$ cat config.mk
export PLATFORM = asap7
export DESIGN_NAME = i2s_rx
export DESIGN_NICKNAME = d
export VERILOG_FILES = /design/src/rtl/i2s_rx.sv
export SDC_FILE = /design/constraint.sdc
export NUM_CORES = 1
export LEC_CHECK = 0
export ABC_AREA = 0
export BUFFER_PORTS_ARGS = -buffer_cell BUFx2_ASAP7_75t_R
export CAP_MARGIN = 10
export CORE_UTILIZATION = 40
export CORNER = TC
export CTS_CLUSTER_SIZE = 24
export DETAILED_ROUTE_END_ITERATION = 16
export PLACE_DENSITY = 0.65
export SYNTH_ARGS = -nofsm -noshare
export SYNTH_HDL_FRONTEND = slang
export SYNTH_SLANG_ARGS = --single-unit
$ cat constraint.sdc
# times in ps, capacitances in fF
create_clock -name clk -period 270 [get_ports clk]
set_input_delay 27 -clock clk [delete_from_list [all_inputs] [get_ports clk]]
set_output_delay 27 -clock clk [all_outputs]
set_load 0.5 [all_outputs]
$ cat src/rtl/i2s_rx.sv
// I2S receiver: oversamples an external bit clock, word select and serial data on the
// system clock. It deserializes left/right words MSB-first and presents one stereo frame
// per sample on a valid/ready interface.
// Optional build macro: I2S_RX_LEFT_JUSTIFIED_EN selects left-justified framing
// (MSB on the slot-start bit) instead of standard I2S one-bit-delayed framing.
module i2s_rx #(
    parameter int unsigned DATA_WIDTH  = 24,
    parameter int unsigned SYNC_STAGES = 2
) (
    input  logic                  clk,
    input  logic                  reset_n,
    input  logic                  rx_sclk,
    input  logic                  rx_lrck,
    input  logic                  rx_sdin,
    output logic [DATA_WIDTH-1:0] left_data,
    output logic [DATA_WIDTH-1:0] right_data,
    output logic                  valid,
    input  logic                  ready,
    output logic                  overrun,
    output logic                  frame_err
);

    // Counter wide enough for 0..DATA_WIDTH+1 and for the wrap of (0 - 1) to exceed DATA_WIDTH.
    localparam int unsigned KW = $clog2(DATA_WIDTH + 2);
`ifdef I2S_RX_LEFT_JUSTIFIED_EN
    localparam int unsigned FirstBit = 0;
`else
    localparam int unsigned FirstBit = 1;
`endif
    localparam logic [KW-1:0] KFirst = KW'(FirstBit);
    localparam logic [KW-1:0] KLast  = KW'(FirstBit + DATA_WIDTH - 1);
    localparam logic [KW-1:0] KMax   = KW'(DATA_WIDTH + 1);
    localparam logic [KW-1:0] KDw    = KW'(DATA_WIDTH);

    typedef enum logic [1:0] {StWaitLeft, StLeft, StRight} state_e;

    logic [SYNC_STAGES-1:0] sclk_sync_q, lrck_sync_q, sdin_sync_q;
    logic                   sclk_prev_q, tick_q, lrck_smp_q, sdin_smp_q;
    logic                   lrck_last_q, lrck_last_d;
    logic [KW-1:0]          k_q, k_d;
    logic [DATA_WIDTH-1:0]  shift_q, shift_d, left_hold_q, left_hold_d;
    logic [DATA_WIDTH-1:0]  left_q, left_d, right_q, right_d;
    logic                   valid_q, valid_d, overrun_q, overrun_d, frame_err_q, frame_err_d;
    logic                   slot_start, capture, word_done, short_slot, publish;
    state_e                 state_q, state_d, state_eval;

    // Input synchronizers and registered rise tick with lrck/sdin sampled alongside it.
    always_ff @(posedge clk or negedge reset_n) begin
        if (!reset_n) begin
            sclk_sync_q <= '0;
            lrck_sync_q <= '0;
            sdin_sync_q <= '0;
            sclk_prev_q <= 1'b0;
            tick_q      <= 1'b0;
            lrck_smp_q  <= 1'b0;
            sdin_smp_q  <= 1'b0;
        end else begin
            sclk_sync_q <= {sclk_sync_q[SYNC_STAGES-2:0], rx_sclk};
            lrck_sync_q <= {lrck_sync_q[SYNC_STAGES-2:0], rx_lrck};
            sdin_sync_q <= {sdin_sync_q[SYNC_STAGES-2:0], rx_sdin};
            sclk_prev_q <= sclk_sync_q[SYNC_STAGES-1];
            tick_q      <= sclk_sync_q[SYNC_STAGES-1] & ~sclk_prev_q;
            lrck_smp_q  <= lrck_sync_q[SYNC_STAGES-1];
            sdin_smp_q  <= sdin_sync_q[SYNC_STAGES-1];
        end
    end

    // Slot detection, saturating bit counter and shift register next state.
    always_comb begin
        slot_start  = tick_q && (lrck_smp_q != lrck_last_q);
        lrck_last_d = tick_q ? lrck_smp_q : lrck_last_q;
        k_d         = k_q;
        if (slot_start) begin
            k_d = '0;
        end else if (tick_q && (k_q != KMax)) begin
            k_d = k_q + KW'(1);
        end
        // Unsigned wrap makes k below KFirst fall outside the window.
        capture    = tick_q && ((k_d - KFirst) < KDw);
        shift_d    = capture ? {shift_q[DATA_WIDTH-2:0], sdin_smp_q} : shift_q;
        word_done  = tick_q && !slot_start && (k_d == KLast);
        short_slot = slot_start && (k_q < KLast);
    end

    // Frame assembly FSM state register.
    always_ff @(posedge clk or negedge reset_n) begin
        if (!reset_n) begin
            state_q <= StWaitLeft;
        end else begin
            state_q <= state_d;
        end
    end

    // Frame assembly next state: short slots abort to WAIT_LEFT, then the new slot is judged.
    always_comb begin
        state_d     = state_q;
        state_eval  = state_q;
        frame_err_d = 1'b0;
        publish     = 1'b0;
        left_hold_d = left_hold_q;
        if (slot_start) begin
            if ((state_q != StWaitLeft) && short_slot) begin
                frame_err_d = 1'b1;
                state_eval  = StWaitLeft;
            end
            unique case (state_eval)
                StLeft:  state_d = lrck_smp_q ? StRight : StLeft;
                default: state_d = lrck_smp_q ? StWaitLeft : StLeft;
            endcase
        end else if (word_done) begin
            unique case (state_q)
                StLeft:  left_hold_d = shift_d;
                StRight: begin
                    publish = 1'b1;
                    state_d = StWaitLeft;
                end
                default: ;
            endcase
        end
    end

    // Output handshake: publish overwrites, a transfer clears valid unless a publish coincides.
    always_comb begin
        left_d    = left_q;
        right_d   = right_q;
        valid_d   = valid_q;
        overrun_d = 1'b0;
        if (publish) begin
            left_d    = left_hold_q;
            right_d   = shift_d;
            valid_d   = 1'b1;
            overrun_d = valid_q & ~ready;
        end else if (valid_q && ready) begin
            valid_d = 1'b0;
        end
    end

    // Datapath and output registers.
    always_ff @(posedge clk or negedge reset_n) begin
        if (!reset_n) begin
            lrck_last_q <= 1'b0;
            k_q         <= '0;
            shift_q     <= '0;
            left_hold_q <= '0;
            left_q      <= '0;
            right_q     <= '0;
            valid_q     <= 1'b0;
            overrun_q   <= 1'b0;
            frame_err_q <= 1'b0;
        end else begin
            lrck_last_q <= lrck_last_d;
            k_q         <= k_d;
            shift_q     <= shift_d;
            left_hold_q <= left_hold_d;
            left_q      <= left_d;
            right_q     <= right_d;
            valid_q     <= valid_d;
            overrun_q   <= overrun_d;
            frame_err_q <= frame_err_d;
        end
    end

    assign left_data  = left_q;
    assign right_data = right_q;
    assign valid      = valid_q;
    assign overrun    = overrun_q;
    assign frame_err  = frame_err_q;

endmodule

Word-level counts from Yosys, hierarchy flattened. Cells that the tools add are included.

Register bits after elaboration: 117. Output and inout port bits: 51. Logic and storage cells: 66.

Magnitude comparators: 2. Reductions and logical operators: 15. Bitwise operators: 5. Multiplexer cells: 19. Equality and inequality tests: 6. Add/subtract/negate cells: 2.

Operators by type and width (count): $mux 24 (1); $mux 2 (7); $lt 5x5->1 const B (2); $mux 5 (2); $mux 1 (9); $logic_and 1x1->1 (8); $reduce_bool 2->1 (4); $add 5x1->5 const B (1); $eq 5x5->1 const B (1); $ne 5x5->1 const B (1); $sub 5x1->5 const B (1); $eq 2x1->1 const B (2); $not 1->1 (3); $reduce_and 3->1 (1); $and 1x1->1 (2); $eq 2x2->1 const B (1); $reduce_and 2->1 (1); $logic_not 1->1 (1); $ne 1x1->1 (1).

Longest topological paths before layout. Gate-level depths: netlist of run 1.

Word-level depth: 9. Mapped depth: 6. Gate-level depth less buffers: 4.

Worst setup path after synthesis of run 1. No wires, ideal clock.

Kind: reg-to-reg. Start: register k_q[1]. End: register right_q[10], in the netlist right_data[10]. Arrival: 275.0 ps. Path buffers: 2. Stages on the path, launching flop included: 7. Slack: -30.8 ps. Setup time: 25.8 ps. Path through: DFFASRHQNx1 -> OR4x1 -> OR5x1 -> BUFx6f -> BUFx3 -> OA21x2 -> AOI21x1.

Cells in the longest elaborated chain, start to end: 8.

RTL lines: from (decl) (line 40) `logic [KW-1:0] k_q, k_d;`; from (signal assigned) (line 152) `k_q <= k_d;`; parallel branches: the longest is 2 deep, another holds $add 5x1->5; $mux 5 (*) (line 75) `end else if (tick_q && (k_q != KMax)) begin`; $mux 5 (*) (line 73) `if (slot_start) begin`; $sub 5x1->5 or $eq 5x5->1 (tied branches) (line 79, 81); $lt 5x5->1 or $logic_and 1x1->1 (tied branches) (line 79, 81); $logic_and 1x1->1 or $mux 1 (tied branches) (line 79, 110); $mux 24 or $mux 1 (tied branches) (line 80, 101); to (signal assigned) (line 156) `right_q <= right_d;`; to (decl) (line 42) `logic [DATA_WIDTH-1:0] left_q, left_d, right_q, right_d;`.

Every way passes the cells marked *. A chain may end at the register's enable or synchronous reset.

Final worst setup path of run 1.
Start: register tick_q. End: register right_q[12], in the netlist right_data[12].

Cells in the longest elaborated chain, start to end: 7.

RTL lines: from (decl) (line 38) `logic sclk_prev_q, tick_q, lrck_smp_q, sdin_smp_q;`; from (signal assigned) (line 62) `tick_q <= sclk_sync_q[SYNC_STAGES-1] & ~sclk_prev_q;`; $logic_and 1x1->1 (line 75); $mux 5 (line 75); $mux 5 (line 73); $sub 5x1->5 or $eq 5x5->1 (tied branches) (line 79, 81); $lt 5x5->1 or $logic_and 1x1->1 (tied branches) (line 79, 81); $logic_and 1x1->1 or $mux 1 (tied branches) (line 79, 110); $mux 24 or $mux 1 (tied branches) (line 80, 101).

Parallel ways exist; a longest one is shown, timed or not.

==> impl_metrics.yaml, run 1 <==
synth:
  synth.distinct_cells: 23
  async_flop_share_pct: 100
  ys_warn_count: 1
  syn_inst: 449
  ys_seq_elements: 116
  synth.avg_cell_area_um2: 0.166
  synth_flop_cell: "DFFASRHQNx1"
  netlist_area_um2: 74.3
  ys_seq_area_share_pct: 59.1
detailed_routing:
  wl_um: 1460
  avgViaCountPerCell: 6.28
  drtAntennaViolNets: 0
  post-route-drc-count: 0
  drt_pass1_iterations: 3
  first_iter_violations: 72
  wl_per_cell_um: 1.87
  routed-via-count: 4903
clock_tree:
  cts_buffers: 17
  cts_tree: "built"
  htreeDepth: 4
  clk_pin_slew_worst_paths_ps: 14
  insertion_delay_ps: 86
  cts_root_buf: "BUFx4"
  clkSinkCount: 116
  cts_buffer_depth: 2
setup_path:
  critical-path-max-stage-delay_ps: 64
  worst-path-stages: 6
  start_kind: "register"
  critPathRequiredTime_ps: 330
  cp_num_buf_inv: 2
  cpLargestDelayFamily: "simple AND/OR/NAND/NOR gates"
  crit_arrival_ps: 346
  cpMostUsedCell: "BUFx12f"
  cp_slowest_cell: "OR5x2"
  crit_type: "reg -> reg"
  worstPathMaxFanout: 11
  crit_path_cell_trace: "OR4x1 > OR5x2 > BUFx12f > BUFx12f > OA21x2 > AOI21x1"
  reg2regPathDepth: 6
  cp-end-kind: "register"
sta:
  setup-violations-final: 75
  rsz0062_at_grt: "yes"
  fmax_mhz: 3490
  hold_viol_final: 0
  worst_pin_slew_ps: 147
  fin_worst_skew_ps: 8.77
  finalWorstSetupSlack_ps: -16.3
  slew_headroom_pct: 54.0
  slew_violations: 0
  holdWs_ps: 9.87
  finalCriticalPeriod_ps: 286
  fin_crit_sh_pct: 106
grt:
  grt_max_degree: 50
  grt.total_usage_pct: 7.53
  grt_pass1_wl_um: 2360
  overflow: 0
  grt_pass1_vias: 4554
cells_and_area:
  syn2layout_area_growth_pct: 30.0
  fin_cells: 781
  nNetsFinal: 674
  finish.utilization_pct: 52.8
  drive_above_1_share_pct: 38.2
  antenna_cells: 0
  layout.cell_area.non_filler_um2: 96.7
power:
  p_int_uw: 859
  powerDensity_nw_per_um2: 12800
  p_clk_share_pct: 47.9
  power_frac_seq_pct: 41.8
  irDropWorstVdd_mv: 3.99
  combPwrFrac_pct: 10.2
  p_sw_share_pct: 30.3
  finalPower_mw: 1.23
  p_leak_nw: 81.8
  p_sw_uw: 374
placed_design:
  gp_congestion: 0.544
  dp_hpwl_um: 917
  place_area_um2: 86.7
  numPortBuffers: 56
  dp_cells: 715
hold_path:
  min_path_type: "in -> reg"
  hold_path_depth: 6
die:
  die-area_um2: 244
  rows: 50
  io_pins: 57
  start_util_pct: 40.6
  core_area_um2: 183
  die_w_um: 15.6
  dieHeight_um: 15.6
outcome:
  violations: "setup timing"
  status: "complete, but fails checks"
run:
  maxCapViolations: 0
-- Yosys cell counts (2+ instances only) --
master,instances,area (µm²)
AND2x2,26,2.27
AND3x1,2,0.175
AND4x1,2,0.204
AO21x1,5,0.437
AOI21x1,95,11.1
BUFx2,17,1.24
BUFx3,10,0.875
BUFx6f,2,0.292
DFFASRHQNx1,116,44.0
INVx1,70,3.06
NAND2x1,4,0.350
NOR2x1,6,0.525
OA211x2,6,0.700
OA21x2,76,7.76
OR3x1,2,0.175
OR4x1,2,0.204
XNOR2x2,2,0.321
-- area by class of cell --
| cell class | count | area, µm² |
|---|---|---|
| fill | 938 | 86.3 |
| sequential | 116 | 44.0 |
| multi-input combinational | 234 | 25.0 |
| timing repair buffer | 113 | 11.2 |
| tie | 116 | 5.07 |
| clock buffer | 27 | 5.00 |
| inverter | 70 | 3.06 |
| tap | 100 | 2.92 |
| clock inverter | 5 | 0.408 |
-- worst register-to-register path, stage by stage (launching register included) --
cell         delay, ps
DFFASRHQNx1         61
OR4x1               44
OR5x2               64
BUFx12f             28
BUFx12f             24
OA21x2              30
AOI21x1             12
-- repair_timing --
item,4_1_cts,5_1_grt
endpoints found under the hold margin,38,0
setup buffers,3,3
pin swaps,2,3
gates resized for setup,23,8
endpoints found under the setup margin,74,98
hold buffers,19,0
cloned,7,2
-- state kept, by name, indices dropped and copies added, names as in the netlist --
signal and flops:
left_data 24, left_hold_q 24, right_data 24, shift_q 23, k_q 5, lrck_sync_q 2
sclk_sync_q 2, sdin_sync_q 2, state_q 2, frame_err 1, lrck_last_q 1, lrck_smp_q 1
overrun 1, sclk_prev_q 1, sdin_smp_q 1, tick_q 1, valid 1
-- power by group through the flow --
| stage | Clock (mW) | Sequential, mW | Combinational (mW) |
|---|---|---|---|
| after floorplan | 0 | 0.510 | 0.0867 |
| after global routing | 0.616 | 0.520 | 0.134 |
| after CTS | 0.596 | 0.515 | 0.125 |
| after global placement | 0 | 0.522 | 0.117 |
| after detailed placement | 0 | 0.523 | 0.120 |
| final | 0.591 | 0.516 | 0.126 |
-- metal layers --
layer	up-vias	track usage, %	wire length (µm)
M1	1791	-	-
M2	2823	17.3	555
M3	238	14.9	750
M4	51	2.33	110
M5	0	2.53	45
M6	0	0	0
M7	-	0	0
-- metrics by stage --
| stage | setup WS [ps] | TNS (ps) |
|---|---|---|
| global placement | -17.0 | -1099 |
| global route | -21.1 | -1246 |
| detailed placement | -19.2 | -1261 |
| finish | -16.3 | -695 |
| CTS | -14.0 | -661 |
| floorplan | -25.7 | -1654 |
-- worst paths after layout --
kind / start / end / slack [ps]
max: tick_q$_DFF_PN0_ / right_data[12]$_DFFE_PN0P_ / -16
min: ready / overrun$_DFF_PN0_ / 10
max reg2reg: tick_q$_DFF_PN0_ / right_data[12]$_DFFE_PN0P_ / -16
min reg2reg: sdin_sync_q[1]$_DFF_PN0_ / sdin_smp_q$_DFF_PN0_ / 45
max in group asynchronous: reset_n / shift_q[11]$_DFF_PN0_ / 188
min in group asynchronous: reset_n / left_hold_q[1]$_DFFE_PN0P_ / 10
-- placed cells by master, fill, tap and decap left out --
master | netlist | final
AND2x2 | 26 | 26
AND3x1 | 2 | 2
AND4x1 | 2 | 2
AND5x1 | 1 | 1
AO21x1 | 5 | 5
AOI211x1 | 1 | 1
AOI21x1 | 95 | 95
BUFx10 | 0 | 19
BUFx12f | 0 | 10
BUFx2 | 17 | 77
BUFx3 | 10 | 16
BUFx4 | 0 | 1
BUFx4f | 0 | 2
BUFx6f | 2 | 10
BUFx8 | 0 | 5
DFFASRHQNx1 | 116 | 116
INVx1 | 70 | 70
INVx3 | 0 | 2
INVx4 | 0 | 3
NAND2x1 | 4 | 4
NOR2x1 | 6 | 5
NOR2x2 | 0 | 1
OA211x2 | 6 | 7
OA21x2 | 76 | 76
OR2x2 | 1 | 1
OR3x1 | 2 | 2
OR4x1 | 2 | 2
OR5x2 | 0 | 1
TIEHIx1 | 1 | 116
XNOR2x2 | 2 | 2
XOR2x2 | 1 | 1
-- kinds of logic (layout without fill, tap and decap cells) --
logic type | after synthesis | count (layout) | synth area share, %
flip-flops | 116 | 116 | 59.1
XOR/XNOR | 3 | 3 | 0.647
other | 1 | 116 | 0.0588
AND/OR/NAND/NOR | 47 | 47 | 5.69
AO/OA/AOI/OAI | 183 | 184 | 27.1
buffers and inverters | 99 | 215 | 7.35
Note: power is estimated with default switching activity, not from simulation.
==> run 2, diff against run 1 <==
==> constraint.sdc (replaced) <==
# times in ps, capacitances in fF
create_clock -name clk -period 250 [get_ports clk]
set_input_delay 25 -clock clk [delete_from_list [all_inputs] [get_ports clk]]
set_output_delay 25 -clock clk [all_outputs]
set_load 0.5 [all_outputs]
==> run 2 against run 1 <==
Compared with the run above: clock skew decreased by 1.9 ps; critical path depth is the same; the flow still finishes with violations (setup timing); via count is 0.10% higher; power is 6.8% higher; critical endpoint is now state_q[1]$_DFFE_PN0P_; wire length fell by 1.8%.
==> impl_metrics.yaml, run 2 (synthesis gave the netlist of run 1 again) <==
detailed_routing:
  routed-via-count: 4908
  wl_per_cell_um: 1.83
  drtAntennaViolNets: 0
  wl_um: 1440
  first_iter_violations: 165
  post-route-drc-count: 0
  avgViaCountPerCell: 6.24
  drt_pass1_iterations: 4
cells_and_area:
  drive_above_1_share_pct: 38.6
  syn2layout_area_growth_pct: 31.4
  antenna_cells: 0
  finish.utilization_pct: 53.4
  layout_common_cells: "116 x DFFASRHQNx1, 116 x TIEHIx1, 95 x AOI21x1, 76 x OA21x2, 75 x BUFx2"
  nNetsFinal: 679
power:
  irDropWorstVdd_mv: 4.40
  powerDensity_nw_per_um2: 13500
  p_leak_nw: 83.6
die:
  rows: 50
  core_area_um2: 183
  start_util_pct: 40.6
  io_pins: 57
  die_w_um: 15.6
  die-area_um2: 244
  dieHeight_um: 15.6
run:
  maxCapViolations: 0
sta:
  rsz0062_at_grt: "yes"
  holdWs_ps: 5.96
  finalSetupTns_ps: -2383
  setup-violations-final: 96
  fin_crit_sh_pct: 114
  slew_violations: 0
  worst_pin_slew_ps: 97.7
  hold_viol_final: 0
  finalCriticalPeriod_ps: 284
  fmax_mhz: 3520
  fin_worst_skew_ps: 6.84
  finalWorstSetupSlack_ps: -34.4
  slew_headroom_pct: 69.5
setup_path:
  worstPathMaxFanout: 9
  crit_arrival_ps: 359
  cp-end-kind: "register"
  cpMostUsedCell: "BUFx6f"
  critical-path-max-stage-delay_ps: 63
  crit_type: "reg -> reg"
  cp_slowest_cell: "OR5x2"
  crit_path_cell_trace: "OR4x1 > OR5x2 > BUFx6f > BUFx6f > OA211x2 > AO21x1"
  critPathRequiredTime_ps: 324
  cp_num_buf_inv: 2
  start_kind: "register"
  cpLargestDelayFamily: "simple AND/OR/NAND/NOR gates"
clock_tree:
  insertion_delay_ps: 85
  cts_buffer_depth: 2
  clk_pin_slew_worst_paths_ps: 14
  clkSinkCount: 116
  cts_root_buf: "BUFx4"
  cts_buffers: 17
  htreeDepth: 4
  cts_tree: "built"
grt:
  grt_pass1_vias: 4538
  grt_pass1_wl_um: 2300
  grt.total_usage_pct: 7.36
  grt_max_degree: 58
  overflow: 0
placed_design:
  dp_hpwl_um: 943
  pre_cts_ws_ps: -43.3
  numPortBuffers: 56
  gp_congestion: 0.539
outcome:
  status: "complete, but fails checks"
  violations: "setup timing"
hold_path:
  min_path_type: "in -> async"
## run 2: changes by cell type in the layout (fill, tap and decap cells not counted)
cell,previous run,this run
AND2x2,26,5
AND2x4,0,21
BUFx3,16,22
BUFx6f,10,15
BUFx12f,10,7
BUFx8,5,2
BUFx2,77,75
INVx4,3,5
INVx5,0,2
BUFx10,19,18
BUFx4f,2,1
INVx3,2,3
OA211x2,7,6
## run 2: cell type report
| class | instances | area [µm²] |
|---|---|---|
| Clock inverter | 10 | 0.860 |
| Sequential cell | 116 | 44.0 |
| Multi-Input combinational cell | 233 | 26.2 |
| Timing Repair Buffer | 119 | 11.5 |
| Inverter | 70 | 3.06 |
| Tie cell | 116 | 5.07 |
| Clock buffer | 22 | 4.20 |
| Fill cell | 944 | 85.3 |
| Tap cell | 100 | 2.92 |
## run 2: routing by layer
| metal | global-route usage [%] | vias up | wire length, µm |
|---|---|---|---|
| M7 | 0 | - | 1 |
| M2 | 17.2 | 2807 | 546 |
| M6 | 0 | 2 | 0 |
| M4 | 2.48 | 53 | 115 |
| M5 | 2.28 | 2 | 40 |
| M1 | - | 1798 | - |
| M3 | 14.3 | 246 | 731 |
## run 2: where the power goes
group / switching (mW) / internal (mW) / leakage, nW
logic: 0.0794 / 0.0701 / 58.4
clock network: 0.242 / 0.361 / 7.19
registers: 0.109 / 0.457 / 18.0
## run 2: stage by stage
| stage | area (µm²) | cells | total power, mW |
|---|---|---|---|
| 4_1_cts | 95.1 | 780 | 1.30 |
| 3_5_place_dp | 87.6 | 724 | 0.698 |
| 6_report | 97.7 | 786 | 1.32 |
| 2_1_floorplan | 79.8 | 564 | 0.645 |
| 3_3_place_gp | 87.6 | 724 | 0.693 |
| 5_1_grt | 97.7 | 786 | 1.36 |
## run 2: worst register-to-register path: stages (launching register included)
cell	delay [ps]
DFFASRHQNx1	60
OR4x1	45
OR5x2	64
BUFx6f	27
BUFx6f	22
OA211x2	33
AO21x1	23
## run 2: worst paths after layout
| check | from | endpoint | slack [ps] | cells past startpoint |
|---|---|---|---|---|
| hold / removal | reset_n | left_data[10]$_DFFE_PN0P_ | 6 | 5 |
| hold reg to reg | sdin_sync_q[1]$_DFF_PN0_ | sdin_smp_q$_DFF_PN0_ | 46 | 1 |
| setup reg to reg | tick_q$_DFF_PN0_ | state_q[1]$_DFFE_PN0P_ | -34 | 6 |
| setup / recovery | tick_q$_DFF_PN0_ | state_q[1]$_DFFE_PN0P_ | -34 | 6 |
| min in group clk | rx_sdin | sdin_sync_q[0]$_DFF_PN0_ | 9 | 5 |
| max in group asynchronous | reset_n | lrck_sync_q[0]$_DFF_PN0_ | 193 | 5 |
## run 2: timing repair
item,4_1_cts,5_1_grt
setup buffers,3,1
resized for setup,11,39
pin swaps,2,2
hold buffers,19,0
gates cloned,2,5
setup endpoints to repair,91,98
endpoints found under the hold margin,63,0
